==> src/rtl/sync_receiver_pkg.sv <==
// rtl/sync_receiver_pkg.sv - shared FSM encodings and payload width default for sync_receiver
package sync_receiver_pkg;

    localparam int DATA_W_DEF = 8;

    typedef enum logic [1:0] {
        ST_IDLE   = 2'd0,
        ST_DATA   = 2'd1,
        ST_PARITY = 2'd2,
        ST_STOP   = 2'd3
    } rx_state_e;

endpackage

==> src/rtl/baud_edge_det.sv <==
// rtl/baud_edge_det.sv - rising-edge detector turning the baud strobe into a one-cycle tick
//
// Ports:
//   clk_i    : system clock
//   resetn_i : synchronous active-low reset
//   baud_i   : bit-rate strobe, synchronous to clk_i
//   tick_o   : high for the single cycle where baud_i is 1 and its registered copy is 0
module baud_edge_det (
    input  logic clk_i,
    input  logic resetn_i,
    input  logic baud_i,
    output logic tick_o
);

    logic baud_q;

    always_ff @(posedge clk_i) begin
        if (!resetn_i) begin
            baud_q <= 1'b0;
        end else begin
            baud_q <= baud_i;
        end
    end

    assign tick_o = baud_i & ~baud_q;

endmodule

==> src/rtl/sync_receiver.sv <==
// rtl/sync_receiver.sv - serial frame receiver: start, DATA_W bits LSB first, even parity, stop
//
// Ports:
//   CLK        : system clock, rising edge
//   CLR        : synchronous active-low reset
//   CLK_Baud   : bit-rate strobe; its rising edge is one baud tick
//   Enable     : when low, baud ticks are ignored and the frame state holds
//   IN_ser     : serial line, idle high
//   Ack        : consumer acknowledge of the word in Data_Out
//   Data_Out   : last received payload
//   Valid      : Data_Out holds an unacknowledged word
//   Parity_Err : parity status of the word in Data_Out
//   Frame_Err  : stop-bit status of the word in Data_Out
//   Overrun    : a word was overwritten before it was acknowledged
//   Busy       : a frame is in progress
module sync_receiver
    import sync_receiver_pkg::*;
#(
    parameter int DATA_W = DATA_W_DEF
) (
    input  logic              CLK,
    input  logic              CLR,
    input  logic              CLK_Baud,
    input  logic              Enable,
    input  logic              IN_ser,
    input  logic              Ack,
    output logic [DATA_W-1:0] Data_Out,
    output logic              Valid,
    output logic              Parity_Err,
    output logic              Frame_Err,
    output logic              Overrun,
    output logic              Busy
);

    localparam int              CNT_W    = (DATA_W > 1) ? $clog2(DATA_W) : 1;
    localparam logic [CNT_W-1:0] LAST_BIT = CNT_W'(DATA_W - 1);
    localparam logic [CNT_W-1:0] CNT_ONE  = CNT_W'(1);

    logic              baud_tick;
    logic              sample_en;

    rx_state_e         state_q;
    logic [CNT_W-1:0]  cnt_q;
    logic [DATA_W-1:0] shift_q;
    logic              par_q;
    logic [DATA_W-1:0] data_q;
    logic              valid_q;
    logic              perr_q;
    logic              ferr_q;
    logic              overrun_q;

    baud_edge_det u_baud_edge_det (
        .clk_i    (CLK),
        .resetn_i (CLR),
        .baud_i   (CLK_Baud),
        .tick_o   (baud_tick)
    );

    assign sample_en = baud_tick & Enable;

    always_ff @(posedge CLK) begin
        if (!CLR) begin
            state_q   <= ST_IDLE;
            cnt_q     <= '0;
            shift_q   <= '0;
            par_q     <= 1'b0;
            data_q    <= '0;
            valid_q   <= 1'b0;
            perr_q    <= 1'b0;
            ferr_q    <= 1'b0;
            overrun_q <= 1'b0;
        end else begin
            if (Ack && valid_q) begin
                valid_q   <= 1'b0;
                overrun_q <= 1'b0;
            end

            if (sample_en) begin
                case (state_q)
                    ST_IDLE: begin
                        if (!IN_ser) begin
                            state_q <= ST_DATA;
                            cnt_q   <= '0;
                        end
                    end
                    ST_DATA: begin
                        shift_q[cnt_q] <= IN_ser;
                        cnt_q          <= cnt_q + CNT_ONE;
                        if (cnt_q == LAST_BIT) begin
                            state_q <= ST_PARITY;
                        end
                    end
                    ST_PARITY: begin
                        par_q   <= IN_ser;
                        state_q <= ST_STOP;
                    end
                    ST_STOP: begin
                        // Delivery is placed after the Ack handling above so a
                        // completing frame overrides a same-cycle acknowledge.
                        state_q   <= ST_IDLE;
                        data_q    <= shift_q;
                        valid_q   <= 1'b1;
                        perr_q    <= (^shift_q) ^ par_q;
                        ferr_q    <= ~IN_ser;
                        overrun_q <= valid_q & ~Ack;
                    end
                    default: begin
                        state_q <= ST_IDLE;
                    end
                endcase
            end
        end
    end

    assign Data_Out   = data_q;
    assign Valid      = valid_q;
    assign Parity_Err = perr_q;
    assign Frame_Err  = ferr_q;
    assign Overrun    = overrun_q;
    assign Busy       = (state_q != ST_IDLE);

endmodule

==> config.mk <==
export PLATFORM = asap7
export DESIGN_NAME = sync_receiver
export DESIGN_NICKNAME = d
export VERILOG_FILES = /design/src/rtl/sync_receiver_pkg.sv /design/src/rtl/baud_edge_det.sv /design/src/rtl/sync_receiver.sv
export SDC_FILE = /design/constraint.sdc
export NUM_CORES = 1
export LEC_CHECK = 0
export BUFFER_PORTS_ARGS = -buffer_cell BUFx2_ASAP7_75t_R
export CAP_MARGIN = 0
export CORE_MARGIN = 1
export CORE_UTILIZATION = 45
export CORNER = BC
export DETAILED_ROUTE_END_ITERATION = 10
export PLACE_DENSITY_LB_ADDON = 0.3
export SLEW_MARGIN = 10
export SYNTH_ARGS = -nofsm -noshare
export SYNTH_HDL_FRONTEND = slang
export SYNTH_SLANG_ARGS = --single-unit
==> constraint.sdc <==
# times in ps, capacitances in fF
create_clock -name CLK -period 185 [get_ports CLK]
set_clock_uncertainty 20 [all_clocks]
set_input_delay 37 -clock CLK [delete_from_list [all_inputs] [get_ports CLK]]
set_output_delay 37 -clock CLK [all_outputs]
set_load 2 [all_outputs]
==> results of run 1 <==
==> worst paths after layout <==
kind | slack [ps] | start | to | cells after the start
setup / recovery | 0.03 | state_q[1]$_SDFFE_PN0P_ | shift_q[5]$_SDFFE_PN0P_ | 6
hold / removal | 5 | CLK_Baud | u_baud_edge_det.baud_q$_SDFF_PN0_ | 3
setup reg to reg | 0.03 | state_q[1]$_SDFFE_PN0P_ | shift_q[5]$_SDFFE_PN0P_ | 6
hold reg to reg | 33 | Data_Out[5]$_SDFFE_PN0P_ | Data_Out[5]$_SDFFE_PN0P_ | 2
==> routing by layer <==
metal	vias up	share of wire, %	GRT usage (%)
M1	541	-	-
M2	684	40	11.6
M3	44	51	11.6
M4	10	6.7	1.49
M5	0	2.0	1.63
M6	0	0	0
M7	-	0	0
==> where the power goes <==
| group | total [uW] | switching, uW | internal, uW | leakage [uW] |
|---|---|---|---|---|
| registers | 221 | 1.05 | 220 | 0.00445 |
| clock network | 95.7 | 66.5 | 29.2 | 0.000174 |
| logic | 20.5 | 11.3 | 9.17 | 0.0117 |
| total | 337 | 78.9 | 258 | 0.0163 |
==> sequential cells by signal, indices dropped and copies added, names as in the netlist <==
signal / count
state_q: 2
Valid: 1
cnt_q: 3
Frame_Err: 1
par_q: 1
shift_q: 8
Data_Out: 8
Parity_Err: 1
Overrun: 1
u_baud_edge_det.baud_q: 1
==> worst max-delay path: cells and delay by family, from the launching register on <==
kind	cells	cell delay, ps
flip-flops	1	44
AND/OR/NAND/NOR	3	67
buffers and inverters	2	23
AO/OA/AOI/OAI	1	20
==> what timing repair did <==
item | CTS | global route
setup buffers | 1 | 1
setup endpoints to repair | 1 | 1
endpoints found under the hold margin | 2 | 0
pin swaps | 0 | 5
hold buffers | 2 | 0
resized for setup | 0 | 3
==> synthesized netlist by cell type <==
cell	n	share of area, %
DFFHQNx1	27	41
INVx1	23	5.3
NAND2x1	18	8.2
OA211x2	18	11
AND3x1	9	4.1
BUFx2	5	1.9
OA21x2	5	2.7
OAI21x1	5	3.1
OR3x1	5	2.3
XNOR2x2	5	4.2
AND2x2	4	1.8
AO21x1	4	1.8
OR3x4	3	2.1
AND3x2	2	1.1
AND4x1	2	1.1
BUFx3	2	0.92
BUFx6f	2	1.5
XNOR2x1	2	1.8
NAND3x1	1	0.84
NOR2x1	1	0.46
OAI22x1	1	0.76
OR2x2	1	0.46
OR4x1	1	0.53
XOR2x2	1	0.84
==> stage by stage <==
stage | area [um2] | hold WS (ps) | worst slack, ps | setup TNS (ps) | util, %
2_1_floorplan | 19.1 | 20.0 | 0.798 | 0 | -
3_3_place_gp | 22.1 | 30.7 | -5.67 | -19.4 | 54.9
3_5_place_dp | 22.1 | 31.4 | -7.32 | -23.7 | 54.9
4_1_cts | 22.6 | 4.57 | 3.85 | 0 | 56.2
5_1_grt | 22.7 | 3.80 | -3.64 | -5.78 | 56.5
6_report | 22.7 | 4.84 | 0.0274 | 0 | 56.5
==> kinds of logic (layout without fill, tap and decap cells) <==
| family | count (synthesis) | after routing |
|---|---|---|
| xor+xnor | 8 | 8 |
| buf+inv | 32 | 61 |
| compound gates | 33 | 33 |
| flops | 27 | 27 |
| simple gates | 47 | 47 |
==> final cells by class <==
cell class	count	area share (%)
clock buffer	4	1.28
inverter	23	4.55
multi-input combinational	88	41.3
sequential	27	34.6
tap	46	5.90
timing repair buffer	34	12.3
==> summary.txt, run 1 <==
Run status
  – Outcome: finished, final reports clean

Timing
  – Slew Limit Fails: 0
  – Maximum clock rate: 5410 MHz
  – Crit path time final: 185 ps
  – Fin crit share: 100%
  – Max_slew headroom: 81.4%
  – Slew @ Worst Pin: 59.4 ps
  – Hold Fails Final Rpt: 0
  – Final setup viols: 0
  – RSZ-0062 raised after global routing: true

Finish
  – Commonest non-fill, non-tap cell in the layout: DFFHQNx1
  – Area of the multi-input gates: 9.40 um2
  – Final Non-Filler Cells: 222
  – Fillers: 226
  – Layout net count: 183
  – Register area: 7.87 um2
  – Layout area overhead: 19.1%
  – Antenna fix cells: 0
  – Most frequent cells in the layout: DFFHQNx1 (27), BUFx2 (24), INVx1 (21), NAND2x1 (18), OA211x2 (18)
  – Ratio of cells with drive above 1 in the final layout: 45.5%

Critical path
  – CP Launch Type: flip-flop
  – Crit-path cells: BUFx3 -> INVx2 -> OR4x1 -> OR3x1 -> NAND2x1 -> OA211x2
  – Required time of the critical path: 194 ps
  – Crit end category: flip-flop
  – CP max stage delay: 44 ps
  – Worst path slowest cell: DFFHQNx1
  – CP Data Arrival Time: 194 ps
  – Worst Path Max Fanout: 3
  – Kind of critical path: reg -> reg

Placed design
  – Port Buffer Count: 18
  – Placed instance count: 214
  – Placer's final routability congestion estimate: 0.459
  – Dpl hpwl: 228 um

Die
  – Standard-cell rows: 23
  – Core area: 40.2 um2
  – Die height: 8.51 um
  – Die X: 8.51 um
  – I/O pins: 19
  – Die ar.: 72.5 um2
  – Initial Util: 47.5%

Clocking
  – Worst-path clk slew: 35 ps
  – Num Clock Sinks: 27
  – CTS Root Cell: BUFx2
  – Longest Clk Path Bufs: 2
  – CTS tree: built
  – Worst skew pair latency: 38 ps
  – TritonCTS Buffers: 3
  – CTS H-tree lvls: 1

Route
  – Drt wl/cell: 1.35 um
  – Via count: 1279
  – M2 WL: 120 um
  – TritonRoute pass-1 iters: 3
  – Routed WL: 299 um
  – Remaining antenna violation count: 0
  – Routed wl M3: 152 um
  – M4 WL: 20 um
  – Via density: 5.76
  – DRC Markers: 0
  – Initial drt markers: 39

Yosys
  – Synth Area per Inst: 0.130 um2
  – Simple-Gate Fraction of Synth Area: 23.0%
  – Combinational family with the most area after synthesis: simple AND/OR/NAND/NOR gates
  – Synth Register Bits: 27
  – Adder and majority gate portion of the synthesized area: 0%
  – Yosys cell types: 24
  – Post-synthesis compound-gate area fraction: 19.3%
  – Post-synthesis xor/xnor area fraction: 6.87%
  – Area of the mapped netlist: 19.1 um2
  – Synth Instances: 147
  – Synth Warn #: 1
  – Synthesized net count: 153
  – Sequential area share after synthesis: 41.2%

Global route
  – First-pass GRT wire length: 498 um
  – Vias in the first global route: 1180
  – Largest net degree at the start of global routing: 28
  – Total Routing Usage GR: 5.46%
  – Overflow after GRT: 0

Pwr
  – Tot Pwr: 337 uW
  – Max VDD drop: 5.14 mV
  – P per Cell Area: 14800 nW/um2
  – Pleak: 0.0163 uW

Min path
  – Worst Hold Class: in -> reg

Run
  – Max Cap Viol: 0
Power figures use the tool's default switching activity.
==> run 2: changes to the inputs <==
--- a/config.mk
+++ b/config.mk
@@ -5,13 +5,14 @@
 export SDC_FILE = /design/constraint.sdc
 export NUM_CORES = 1
 export LEC_CHECK = 0
+export ABC_CLOCK_PERIOD_IN_PS = 185
 export BUFFER_PORTS_ARGS = -buffer_cell BUFx2_ASAP7_75t_R
 export CAP_MARGIN = 0
 export CORE_MARGIN = 1
 export CORE_UTILIZATION = 45
 export CORNER = BC
 export DETAILED_ROUTE_END_ITERATION = 10
-export PLACE_DENSITY_LB_ADDON = 0.3
+export PLACE_DENSITY_LB_ADDON = 0.12
 export SLEW_MARGIN = 10
 export SYNTH_ARGS = -nofsm -noshare
 export SYNTH_HDL_FRONTEND = slang
==> run 2 against run 1 <==
Compared with the run above:
- cell area rose by 0.38%
- via count fell by 1.5%
- global-route usage fell by 0.16 points
- register-to-register slack improved by 4 ps
- clock power fell by 2%
- critical path depth fell by 1
- largest cell class unchanged
- critical endpoint is now shift_q[0]$_SDFFE_PN0P_
- core utilization rose by 0.22 points
- die area did not move
- sequential share of layout area fell by 0.13 points
- final cell count did not move
- clock-buffer cell count did not move
==> summary.txt, run 2 (synthesis results as in run 1) <==
Timing
  – Slew Limit Fails: 0 (unchanged)
  – Final WS setup: 3.95 ps (was 0.0274 ps)
  – Hold Fails Final Rpt: 0 (unchanged)
  – Slew @ Worst Pin: 60.6 ps (was 59.4 ps)
  – Fin crit share: 97.9% (was 100%)
  – Final setup viols: 0 (unchanged)
  – Crit path time final: 181 ps (was 185 ps)
  – RSZ-0062 raised after global routing: true (unchanged)
  – Maximum clock rate: 5520 MHz (was 5410 MHz)
  – Max_slew headroom: 81.1% (was 81.4%)

Die
  – Initial Util: 47.5% (unchanged)
  – Die ar.: 72.5 um2 (unchanged)
  – I/O pins: 19 (unchanged)
  – Core area: 40.2 um2 (unchanged)
  – Standard-cell rows: 23 (unchanged)
  – Die X: 8.51 um (unchanged)
  – Die height: 8.51 um (unchanged)

Critical path
  – Worst Path Max Fanout: 5 (was 3)
  – Worst reg-to-reg setup slack: 4 ps (was 0.03 ps)
  – Required time of the critical path: 201 ps (was 194 ps)
  – Worst path slowest cell: DFFHQNx1 (unchanged)
  – Buf/Inv on CP: 0 (was 2)
  – Crit-path cells: AND3x2 -> AND4x1 -> AND3x1 -> NAND2x1 -> OA211x2 (was BUFx3 -> INVx2 -> OR4x1 -> OR3x1 -> NAND2x1 -> OA211x2)
  – Worst r2r path cells: 5 (was 6)
  – Kind of critical path: reg -> reg (unchanged)
  – RR Endpoint: shift_q[0]$_SDFFE_PN0P_ (was shift_q[5]$_SDFFE_PN0P_)
  – Worst r2r src: u_baud_edge_det.baud_q$_SDFF_PN0_ (was state_q[1]$_SDFFE_PN0P_)
  – CP top delay family: simple AND/OR/NAND/NOR gates (unchanged)
  – Crit end category: flip-flop (unchanged)
  – CP max stage delay: 46 ps (was 44 ps)
  – CP Launch Type: flip-flop (unchanged)
  – CP Data Arrival Time: 198 ps (was 194 ps)

Finish
  – Layout area overhead: 19.5% (was 19.1%)
  – Layout Cell Area excl Fill: 22.8 um2 (was 22.7 um2)
  – Most frequent cells in the layout: DFFHQNx1 (27), INVx1 (23), BUFx2 (23), NAND2x1 (18), OA211x2 (18) (was DFFHQNx1 (27), BUFx2 (24), INVx1 (21), NAND2x1 (18), OA211x2 (18))
  – Commonest non-fill, non-tap cell in the layout: DFFHQNx1 (unchanged)
  – Antenna fix cells: 0 (unchanged)
  – Layout net count: 183 (unchanged)
  – Ratio of cells with drive above 1 in the final layout: 43.8% (was 45.5%)

Clocking
  – CTS Root Cell: BUFx2 (unchanged)
  – Worst-path clk slew: 33 ps (was 35 ps)
  – Longest Clk Path Bufs: 2 (unchanged)
  – CTS H-tree lvls: 1 (unchanged)
  – Num Clock Sinks: 27 (unchanged)
  – CTS tree: built (unchanged)
  – Worst skew pair latency: 37 ps (was 38 ps)
  – TritonCTS Buffers: 3 (unchanged)

Min path
  – Hold Path Stages: 3 (unchanged)
  – Worst Hold Class: in -> reg (unchanged)
  – Hold worst-path end: u_baud_edge_det.baud_q$_SDFF_PN0_ (unchanged)
  – Hold wc startpoint: CLK_Baud (unchanged)

Route
  – Initial drt markers: 14 (was 39)
  – Routed WL: 282 um (was 299 um)
  – Via density: 5.68 (was 5.76)
  – Via count: 1260 (was 1279)
  – Remaining antenna violation count: 0 (unchanged)
  – Drt wl/cell: 1.27 um (was 1.35 um)
  – DRC Markers: 0 (unchanged)
  – TritonRoute pass-1 iters: 3 (unchanged)

Placed design
  – Placer's final routability congestion estimate: 0.496 (was 0.459)
  – Port Buffer Count: 18 (unchanged)
  – Placed cell areas: 22.1 um2 (about the same)
  – Place WS: -6.91 ps (was -7.32 ps)
  – Dpl hpwl: 216 um (was 228 um)

Global route
  – Total Routing Usage GR: 5.30% (was 5.46%)
  – Largest net degree at the start of global routing: 28 (unchanged)
  – First-pass GRT wire length: 479 um (was 498 um)
  – Overflow after GRT: 0 (unchanged)
  – Vias in the first global route: 1181 (was 1180)

Run status
  – Outcome: finished, final reports clean (unchanged)

Pwr
  – P per Cell Area: 14700 nW/um2 (was 14800 nW/um2)
  – Pleak: 0.0166 uW (was 0.0163 uW)
  – Max VDD drop: 4.50 mV (was 5.14 mV)
  – Tot Pwr: 336 uW (was 337 uW)

Run
  – Max Cap Viol: 0 (unchanged)
==> run 2: how the worst max path moves through the flow <==
stage	startpoint	endpoint	slack, ps	cells after the start
6_report	u_baud_edge_det.baud_q$_SDFF_PN0_	shift_q[0]$_SDFFE_PN0P_	4	5
5_1_grt	state_q[0]$_SDFFE_PN0P_	Busy	-0.5	3
4_1_cts	state_q[0]$_SDFFE_PN0P_	Busy	3	3
3_5_place_dp	CLK_Baud	shift_q[0]$_SDFFE_PN0P_	-7	6
3_3_place_gp	CLK_Baud	shift_q[2]$_SDFFE_PN0P_	-6	6
2_1_floorplan	u_baud_edge_det.baud_q$_SDFF_PN0_	shift_q[5]$_SDFFE_PN0P_	0.8	6
==> run 2: where the power goes <==
| group | internal (uW) | switching, uW |
|---|---|---|
| Combinational | 9.27 | 11.3 |
| Sequential | 220 | 1.14 |
| Clock | 29.2 | 64.8 |
| Total | 258 | 77.2 |
==> run 2: worst reg2reg max path, stage delays in order (launching register included) <==
cell      delay [ps]
DFFHQNx1          46
AND3x2            28
AND4x1            31
AND3x1            23
NAND2x1            6
OA211x2           25
==> run 2: repair_timing <==
action,CTS,global route
setup buffers,3,0
endpoints found under the hold margin,2,0
resized for setup,0,1
hold buffers,2,0
gates cloned,0,0
setup endpoints to repair,1,1
==> run 2: metrics by stage <==
step	util, %	hold WS [ps]	TNS (ps)	instances
5_1_grt	56.7	3.75	-0.532	222
2_1_floorplan	-	20.0	0	147
3_5_place_dp	54.8	30.9	-29.5	213
4_1_cts	56.7	4.23	0	222
6_report	56.7	4.92	0	222
3_3_place_gp	54.8	30.4	-27.4	213
==> run 2: layout make-up <==
| type | count | area, um2 |
|---|---|---|
| Fill cell | 198 | 17.4 |
| Sequential cell | 27 | 7.87 |
| Multi-Input combinational cell | 88 | 9.39 |
| Inverter | 23 | 1.01 |
| Clock buffer | 4 | 0.292 |
| Tap cell | 46 | 1.34 |
| Timing Repair Buffer | 34 | 2.93 |
==> run 2: layer usage <==
layer  share of wire, %  wire [um]  global-route usage, %
M4                  8.9         25                   2.08
M3                   46        129                   10.5
M7                    0          0                      0
M2                   42        118                   11.2
M6                    0          0                      0
M5                  2.8          8                   2.06
==> run 3: changes to the inputs <==
--- a/config.mk
+++ b/config.mk
@@ -5,6 +5,7 @@
 export SDC_FILE = /design/constraint.sdc
 export NUM_CORES = 1
 export LEC_CHECK = 0
+export ABC_AREA = 1
 export ABC_CLOCK_PERIOD_IN_PS = 185
 export BUFFER_PORTS_ARGS = -buffer_cell BUFx2_ASAP7_75t_R
 export CAP_MARGIN = 0
@@ -12,6 +13,7 @@
 export CORE_UTILIZATION = 45
 export CORNER = BC
 export DETAILED_ROUTE_END_ITERATION = 10
+export GPL_TIMING_DRIVEN = 1
 export PLACE_DENSITY_LB_ADDON = 0.12
 export SLEW_MARGIN = 10
 export SYNTH_ARGS = -nofsm -noshare
==> run 3 against run 2 <==
Compared with the run above:
- largest power group unchanged
- highest routed layer unchanged
- largest cell class unchanged
- setup slack worse by 0.83 ps
- sequential power hardly changed
- clock power is 79% higher
- total power is 25% higher
- cell area is 7.9% higher
- critical path type is now reg -> out
==> summary.txt, run 3 <==
Route
  – TritonRoute pass-1 iters: 2 (was 3)
  – Via count: 1323 (was 1260)
  – Drt wl/cell: 1.32 um (was 1.27 um)
  – Routed WL: 316 um (was 282 um)
  – DRC Markers: 0 (unchanged)
  – Via density: 5.54 (was 5.68)
  – Initial drt markers: 28 (was 14)
  – Remaining antenna violation count: 0 (unchanged)

Run
  – Max Cap Viol: 0 (unchanged)

Finish
  – Most frequent cells in the layout: DFFHQNx1 (25), BUFx2 (22), INVx1 (21), AOI21x1 (21) (was DFFHQNx1 (27), INVx1 (23), BUFx2 (23), NAND2x1 (18), OA211x2 (18))
  – Core Util, Final: 53.7% (was 56.7%)
  – Layout Cell Area excl Fill: 24.6 um2 (was 22.8 um2)
  – Layout area overhead: 17.3% (was 19.5%)
  – Layout net count: 196 (was 183)
  – Antenna fix cells: 0 (unchanged)
  – Commonest non-fill, non-tap cell in the layout: DFFHQNx1 (unchanged)
  – Ratio of cells with drive above 1 in the final layout: 40.2% (was 43.8%)

Clocking
  – CTS tree: built (unchanged)
  – CTS H-tree lvls: 1 (unchanged)
  – Num Clock Sinks: 27 (unchanged)
  – TritonCTS Buffers: 3 (unchanged)
  – Worst-path clk slew: 35 ps (was 33 ps)
  – Worst skew pair latency: 39 ps (was 37 ps)
  – Longest Clk Path Bufs: 2 (unchanged)
  – CTS Root Cell: BUFx2 (unchanged)

Placed design
  – Port Buffer Count: 18 (unchanged)
  – Placed cell areas: 23.5 um2 (was 22.1 um2)
  – Place WS: 5.69 ps (was -6.91 ps)
  – Placer's final routability congestion estimate: 0.488 (was 0.496)
  – Dpl hpwl: 251 um (was 216 um)

Timing
  – Worst Hold Slack: 1.58 ps (was 4.92 ps)
  – Hold Fails Final Rpt: 0 (unchanged)
  – Slew Limit Fails: 0 (unchanged)
  – Slew @ Worst Pin: 74.9 ps (was 60.6 ps)
  – Crit path time final: 182 ps (was 181 ps)
  – Maximum clock rate: 5500 MHz (was 5520 MHz)
  – RSZ-0062 raised after global routing: true (unchanged)
  – Final setup viols: 0 (unchanged)
  – Max_slew headroom: 76.6% (was 81.1%)
  – Fin crit share: 98.3% (was 97.9%)
  – Final WS setup: 3.12 ps (was 3.95 ps)

Yosys
  – FFs w/ async S/R, synth: 0% (unchanged)
  – Synthesized net count: 169 (was 153)
  – Sequential area share after synthesis: 37.5% (was 41.2%)
  – Synth Register Bits: 27 (unchanged)
  – Synth Instances: 163 (was 147)
  – Yosys cell types: 25 (was 24)
  – Ys flop type: DFFHQNx1 (unchanged)
  – Synth Area per Inst: 0.129 um2 (was 0.130 um2)
  – Synth Warn #: 1 (unchanged)
  – Area of the mapped netlist: 21.0 um2 (was 19.1 um2)
  – Most instantiated cells after synthesis: DFFHQNx1 (27), AOI21x1 (21), INVx1 (21) (was DFFHQNx1 (27), INVx1 (23), NAND2x1 (18), OA211x2 (18), AND3x1 (9))
  – Most common cell in the synthesized netlist: DFFHQNx1 (unchanged)
  – Synth area leader: DFFHQNx1 (unchanged)
  – Synth area leaders: DFFHQNx1 (37%), AOI21x1 (12%), OA21x2 (6.8%), AO21x1 (5.8%), AND3x1 (5.0%) (was DFFHQNx1 (41%), OA211x2 (11%), NAND2x1 (8.2%), INVx1 (5.3%), XNOR2x2 (4.2%))
  – Area share of the largest cell type after synthesis: 37.5% (was 41.2%)

Global route
  – First-pass GRT wire length: 537 um (was 479 um)
  – Total Routing Usage GR: 5.33% (was 5.30%)
  – Vias in the first global route: 1244 (was 1181)
  – Largest net degree at the start of global routing: 17 (was 28)
  – Overflow after GRT: 0 (unchanged)

Die
  – I/O pins: 19 (unchanged)
  – Die ar.: 78.0 um2 (was 72.5 um2)
  – Die X: 8.83 um (was 8.51 um)
  – Core area: 45.9 um2 (was 40.2 um2)
  – Standard-cell rows: 25 (was 23)
  – Die height: 8.83 um (was 8.51 um)
  – Initial Util: 45.7% (was 47.5%)

Pwr
  – P per Cell Area: 17100 nW/um2 (was 14700 nW/um2)
  – Max VDD drop: 4.47 mV (was 4.50 mV)
  – Pleak: 0.0159 uW (was 0.0166 uW)

Min path
  – Worst Hold Class: in -> reg (unchanged)

Critical path
  – Kind of critical path: reg -> out (was reg -> reg)
  – Required time of the critical path: 128 ps (was 201 ps)
  – CP Launch Type: flip-flop (unchanged)
  – Worst Path Max Fanout: 3 (was 5)
  – Crit end category: output port (was flip-flop)
  – CP Data Arrival Time: 125 ps (was 198 ps)

Run status
  – Outcome: finished, final reports clean (unchanged)
-- run 3: kinds of logic (layout without fill, tap and decap cells) --
| group | count (synthesis) | after routing | share of synthesized area [%] |
|---|---|---|---|
| compound gates | 54 | 54 | 27.0 |
| simple gates | 42 | 42 | 19.9 |
| buf+inv | 33 | 59 | 10.3 |
| flops | 27 | 27 | 37.5 |
| xor+xnor | 7 | 7 | 5.34 |
-- run 3: final cells by class --
class,count,area [um2]
clock buffer,4,0.656
fill,249,21.3
inverter,25,1.21
multi-input combinational,103,11.0
sequential,27,7.90
tap,50,1.46
timing repair buffer,29,2.32
timing repair inverter,1,0.0583
-- run 3: metrics by stage --
stage	total power [uW]	TNS, ps	cells
floorplan	254	0	163
global placement	259	0	230
detailed placement	259	0	230
CTS	422	0	237
global route	430	-1.50	239
finish	421	0	239
-- run 3: timing repair --
item	in CTS	in global routing
gates cloned	0	1
endpoints found under the hold margin	2	0
pin swaps	1	0
hold buffers	2	0
gates resized for setup	2	2
endpoints found under the setup margin	1	3
setup buffers	1	1
-- run 3: final timing paths --
check / end / start / slack (ps) / cells past startpoint
hold reg to reg: Data_Out[2]$_SDFFE_PN0P_ / Data_Out[2]$_SDFFE_PN0P_ / 18 / 1
setup reg to reg: shift_q[1]$_SDFFE_PN0P_ / state_q[0]$_SDFFE_PN0P_ / 6 / 6
hold / removal: u_baud_edge_det.baud_q$_SDFF_PN0_ / CLK_Baud / 2 / 3
setup / recovery: Busy / state_q[1]$_SDFFE_PN0P_ / 3 / 2
-- run 3: power breakdown --
group          total, uW  leakage [uW]  internal, uW  switching (uW)
sequential           222       0.00454           220            1.61
clock                168      0.000587          94.7            73.1
combinational       31.1        0.0108          14.3            16.7
total                421        0.0159           329            91.4
-- run 3: layer usage --
| layer | share of wire [%] | GRT usage [%] | routed length, um | up-vias |
|---|---|---|---|---|
| M7 | 0 | 0 | 0 | - |
| M6 | 0 | 0 | 0 | 0 |
| M5 | 2.5 | 1.73 | 8 | 0 |
| M4 | 5.4 | 1.49 | 17 | 14 |
| M3 | 50 | 11.4 | 159 | 39 |
| M2 | 41 | 11.0 | 130 | 691 |
| M1 | - | - | - | 579 |
-- run 3: worst max-delay path, cell delays in order, from the launching register on --
cell	delay [ps]
DFFHQNx2	58
NAND2x2	12
BUFx3	15
